### src/rtl/vga_sync_generator.sv
// vga_sync_generator: 640x480 @ 60 Hz VGA timing from a 25 MHz pixel clock.
// Drives the pixel position to the PPU, accepts its 1-bit colour, and delays
// sync/blanking by PIPE_DELAY cycles so they line up with the returned pixel.
// Ports:
//   clk        - pixel clock
//   reset      - asynchronous, active-high reset
//   colour     - PPU pixel (0 black, 1 white)
//   counter_H  - current horizontal pixel, 0..H_TOTAL-1
//   counter_V  - current line, 0..V_TOTAL-1
//   hsync      - horizontal sync, active low
//   vsync      - vertical sync, active low
//   display_on - visible-region flag aligned with rgb_out
//   rgb_out    - {R[1:0],G[1:0],B[1:0]}, forced to 0 while blanking
//   frame_tick - one-cycle pulse while counters show (0, V_VISIBLE)
module vga_sync_generator #(
  parameter int unsigned H_VISIBLE  = 640,
  parameter int unsigned H_FRONT    = 16,
  parameter int unsigned H_SYNC     = 96,
  parameter int unsigned H_BACK     = 48,
  parameter int unsigned V_VISIBLE  = 480,
  parameter int unsigned V_FRONT    = 10,
  parameter int unsigned V_SYNC     = 2,
  parameter int unsigned V_BACK     = 33,
  parameter int unsigned PIPE_DELAY = 3
) (
  input  logic       clk,
  input  logic       reset,
  input  logic       colour,
  output logic [9:0] counter_H,
  output logic [9:0] counter_V,
  output logic       hsync,
  output logic       vsync,
  output logic       display_on,
  output logic [5:0] rgb_out,
  output logic       frame_tick
);

  localparam int unsigned CW      = 10;
  localparam int unsigned H_TOTAL = H_VISIBLE + H_FRONT + H_SYNC + H_BACK;
  localparam int unsigned V_TOTAL = V_VISIBLE + V_FRONT + V_SYNC + V_BACK;

  localparam logic [CW-1:0] H_LAST     = CW'(H_TOTAL - 1);
  localparam logic [CW-1:0] V_LAST     = CW'(V_TOTAL - 1);
  localparam logic [CW-1:0] H_VIS_END  = CW'(H_VISIBLE);
  localparam logic [CW-1:0] V_VIS_END  = CW'(V_VISIBLE);
  localparam logic [CW-1:0] HS_START   = CW'(H_VISIBLE + H_FRONT);
  localparam logic [CW-1:0] HS_END     = CW'(H_VISIBLE + H_FRONT + H_SYNC);
  localparam logic [CW-1:0] VS_START   = CW'(V_VISIBLE + V_FRONT);
  localparam logic [CW-1:0] VS_END     = CW'(V_VISIBLE + V_FRONT + V_SYNC);

  // {de, hs, vs} with blanking / both syncs inactive
  localparam logic [2:0] SYNC_IDLE = 3'b011;

  logic [CW-1:0] h_next;
  logic [CW-1:0] v_next;
  logic          h_wrap;
  logic          de_raw;
  logic          hs_raw;
  logic          vs_raw;
  logic [2:0]    sync_raw;
  logic [2:0]    sync_dly;

  // Next counter position; V advances only on the H wrap edge
  always_comb begin
    h_wrap = (counter_H == H_LAST);
    h_next = h_wrap ? '0 : counter_H + 10'd1;
    v_next = counter_V;
    if (h_wrap) begin
      v_next = (counter_V == V_LAST) ? '0 : counter_V + 10'd1;
    end
  end

  // Undelayed decode of the current position
  always_comb begin
    de_raw   = (counter_H < H_VIS_END) && (counter_V < V_VIS_END);
    hs_raw   = !((counter_H >= HS_START) && (counter_H < HS_END));
    vs_raw   = !((counter_V >= VS_START) && (counter_V < VS_END));
    sync_raw = {de_raw, hs_raw, vs_raw};
  end

  // Position counters; frame_tick is registered from the next position so it
  // is high in the same cycle the counters read (0, V_VISIBLE)
  always_ff @(posedge clk or posedge reset) begin
    if (reset) begin
      counter_H  <= '0;
      counter_V  <= '0;
      frame_tick <= 1'b0;
    end else begin
      counter_H  <= h_next;
      counter_V  <= v_next;
      frame_tick <= (h_next == '0) && (v_next == V_VIS_END);
    end
  end

  // Delay line matching the PPU latency
  generate
    if (PIPE_DELAY == 0) begin : g_bypass
      assign sync_dly = sync_raw;
    end else begin : g_pipe
      logic [2:0] stage [PIPE_DELAY];

      always_ff @(posedge clk or posedge reset) begin
        if (reset) begin
          for (int unsigned i = 0; i < PIPE_DELAY; i++) begin
            stage[i] <= SYNC_IDLE;
          end
        end else begin
          stage[0] <= sync_raw;
          for (int unsigned i = 1; i < PIPE_DELAY; i++) begin
            stage[i] <= stage[i-1];
          end
        end
      end

      assign sync_dly = stage[PIPE_DELAY-1];
    end
  endgenerate

  // Output register; colour is taken in the same cycle as the delayed decode
  always_ff @(posedge clk or posedge reset) begin
    if (reset) begin
      display_on <= 1'b0;
      hsync      <= 1'b1;
      vsync      <= 1'b1;
      rgb_out    <= '0;
    end else begin
      display_on <= sync_dly[2];
      hsync      <= sync_dly[1];
      vsync      <= sync_dly[0];
      rgb_out    <= sync_dly[2] ? {6{colour}} : 6'b000000;
    end
  end

endmodule
### config.mk
export PLATFORM = asap7
export DESIGN_NAME = vga_sync_generator
export DESIGN_NICKNAME = d
export VERILOG_FILES = /design/src/rtl/vga_sync_generator.sv
export SDC_FILE = /design/constraint.sdc
export NUM_CORES = 1
export LEC_CHECK = 0
export ABC_AREA = 1
export BUFFER_PORTS_ARGS = -buffer_cell BUFx2_ASAP7_75t_R
export CAP_MARGIN = 20
export CORE_MARGIN = 1
export CORE_UTILIZATION = 55
export CORNER = BC
export DETAILED_ROUTE_END_ITERATION = 8
export MAX_ROUTING_LAYER = M5
export PLACE_DENSITY = 0.87
export SLEW_MARGIN = 20
export SYNTH_ARGS = -nofsm -noshare
export SYNTH_HDL_FRONTEND = slang
export SYNTH_SLANG_ARGS = --single-unit
### constraint.sdc
# times in ps, capacitances in fF
create_clock -name clk -period 510 [get_ports clk]
set_clock_uncertainty 20 [all_clocks]
set_input_delay 25.5 -clock clk [delete_from_list [all_inputs] [get_ports clk]]
set_output_delay 25.5 -clock clk [all_outputs]
set_load 2 [all_outputs]
==> impl_results.md <==
- Number of endpoints with negative hold slack in the final report: 0
- Final WL: 442 µm
- Adder and majority gate portion of the synthesized area: 0%
- Period Utilization, post-route: 47.7%
- Setup repair after global routing missed its margin: false
- DRC violation total after the first TritonRoute iteration: 34
- Routed via count: 1757
- Logic gate share of total power: 5.7%
- Xor/xnor share of the synthesized area: 4.64%
- Growth of design area from synthesis to finish: 21.7%
- F_max: 4.11 GHz
- Synth warn: 1
- Final min period: 243 ps
- Clock tree from TritonCTS: built
- Status: completed
- Global-route wire length before repair: 744 µm
- Critical path start-end classification: register to register
- Worst slack on hold paths: 1.38 ps
- Min-Delay Path Class: input pin to async pin
- Most common cell after layout, fill and taps aside: BUFx2
- Final layout net count: 267
- Launching element of the worst setup path: counter_H[4]
- Leading area contributor after synthesis: DFFASRHQNx1
- Pin count of the biggest net entering global routing: 35
- Fraction of post-synthesis cell area in the top cell type by area: 46.6%
- Number of distinct library cells after synthesis: 26
- Netlist area before placement: 27.7 µm²
- Number of clock buffers inserted by TritonCTS: 5
- Sequential-to-total area share from yosys stat: 46.6%
- Input/output buffers: 32
- Main combinational cell family by area after synthesis: simple AND/OR/NAND/NOR gates
- Multi-input gate area: 11.9 µm²
- Total power draw: 149 µW
- Final number of max-transition violations: 0
- # diodes: 0
- Number of DRC violations after detailed routing: 0
- Actual transition at the worst max-transition pin: 71.4 ps
- Share of total power consumed by net switching: 27.3%
- Horizontal extent of the die: 9.09 µm
- Core Area: 47.4 µm²
- Most used routing layer in global routing: M3
- Vias in the first global route: 1690
- Final setup vio count: 0
- Compound-Gate Fraction of Synth Area: 8.69%
- Power per cell area: 4410 mW/mm²
- Setup TNS: 0 ps
- Clock network power share: 47.9%
- Overall die area: 82.7 µm²
- Latest clock arrival within the worst-skew pair: 38 ps
- Maximum resistive drop on vdd: 1.34 mV
- Register share of total power: 46.3%
- Critical Path Sink Type: register
- Count of mapped cells out of synthesis: 194
- Fraction of final layout cells sized beyond drive strength 1: 29.4%
- Reg-to-reg setup timing slack: 267 ps
- Flop and latch count out of synthesis: 34
- Mean cell area of the mapped netlist: 0.143 µm²
- Remaining global-route overflow: 0
- Buffer levels on the longest clock path: 2
- Core Util, Final: 71.1%
- DIE HEIGHT: 9.09 µm
- Number of top-level pins: 33
- Fillcell total: 235
- Clock transition at path regs: 25 ps
- Net load switching power: 40.6 µW
- Vias per Instance: 5.58
- M3 Usage GRT: 15.1%
- M2 layer usage reported by global route: 15.0%
- First drt pass iteration count: 2
- Combined global-route utilization of all metal layers: 9.46%
- Nature of the critical path startpoint: register
- Clock net sink count: 34
- Beginning of the worst register-to-register path: counter_H[4]
- Area share of and/or/nand/nor cells after synthesis: 29.6%
- DR WL/cell: 1.40 µm
- Internal power contribution: 108 µW
- H-tree depth: 2
- Initial core utilization: 58.4%
- Footprint of the flip-flops and latches: 12.9 µm²
- Remaining antenna violation count after routing: 0
- Worst endpoint data arrival time: 256 ps
- Worst Path Max Fanout: 5
- RePlAce Congestion: 0.543
- HPWL after detailed placement: 355 µm
- Standby leakage power: 0.0174 µW
- Cell at the root of the clock tree: BUFx2
- Commonest cells after routing, fill and taps aside: 42 x BUFx2, 41 x INVx1, 34 x DFFASRHQNx1, 34 x TIEHIx1
- Worst Path Required: 522 ps
- Site row count: 25
- Maxcap violations: 0
- Dominant cells by area after synthesis: DFFASRHQNx1 47%, INVx1 6.5%, NAND2x1 5.7%
- M4 Resource Use GR: 2.74%
- Max-Slew Margin vs Limit: 77.7%
## critical path, cell delays in order, from the launching register on
cell and delay, ps:
DFFASRHQNx1 73, NOR2x1 32, NAND2x2 16, NOR2x1 18, NAND2x1 17, OAI21x1 13
NOR2x2 11, NOR3x1 11, NAND2x1 15, NOR3x1 9
## cells in the mapped netlist (all sizes together)
library cell	number
OR4	3
NAND3	8
AND3	3
TIEHI	1
AND4	1
AND5	1
NOR2	22
AND2	9
DFFASRHQN	34
AOI21	11
OAI21	6
INV	44
NOR3	5
OR2	2
AO21	3
OR3	2
AO221	1
BUF	9
XOR2	8
NAND2	21
## layer usage
| metal | vias to the layer above | routed length (µm) |
|---|---|---|
| M7 | - | 0 |
| M6 | 0 | 0 |
| M5 | 0 | 15 |
| M4 | 20 | 49 |
| M3 | 101 | 219 |
| M2 | 951 | 157 |
| M1 | 685 | - |
## path summary, 6_finish.rpt
path | end | cells after the start
worst max-delay path | frame_tick | 9
worst min-delay path | counter_H[0] | 4
worst max register to register | frame_tick | 9
worst min register to register | g_pipe.stage[5] | 1
max in group asynchronous | g_pipe.stage[7] | 5
min in group clk | g_pipe.stage[5] | 1
## area by class of cell
class | instances | area share (%)
Tap cell | 50 | 4.33
Clock inverter | 1 | 0.260
Clock buffer | 7 | 2.29
Tie cell | 34 | 4.42
Inverter | 44 | 6.10
Sequential cell | 34 | 38.3
Timing Repair Buffer | 39 | 9.05
Multi-Input combinational cell | 106 | 35.3
## power groups by stage
stage,Sequential (µW),Clock [µW],Combinational [µW]
floorplan,71.2,0,5.61
global placement,71.2,0,6.48
detailed placement,71.2,0,6.55
CTS,68.9,72.2,7.05
global route,68.8,74.5,9.07
finish,68.8,71.2,8.54
## cell families (layout without fill, tap and decap cells)
| kind of cell | Yosys count | after routing |
|---|---|---|
| compound gates | 21 | 21 |
| xor+xnor | 8 | 8 |
| buf+inv | 53 | 91 |
| flops | 34 | 34 |
| other cells | 1 | 34 |
| simple gates | 77 | 77 |
## metrics by stage
step | cell area (µm²) | cells | setup slack [ps]
final | 33.7 | 315 | 267
after global routing | 33.7 | 315 | 259
after CTS | 33.2 | 311 | 269
after detailed placement | 32.1 | 300 | 274
after global placement | 32.1 | 300 | 276
after floorplan | 29.1 | 227 | 291
## registers in the layout (all words and copies together) (netlist names)
name and flops:
display_on 1, counter_V 10, hsync 1, rgb_out 1
vsync 1, frame_tick 1, counter_H 10, g_pipe.stage 6
sync_dly 3
## what timing repair did
action	4_1_cts	5_1_grt
hold buffers	3	2
resized for setup	0	0
setup endpoints to repair	0	0
hold endpoints to repair	1	7
setup buffers	0	0
Note: power is estimated with default switching activity, not from simulation.
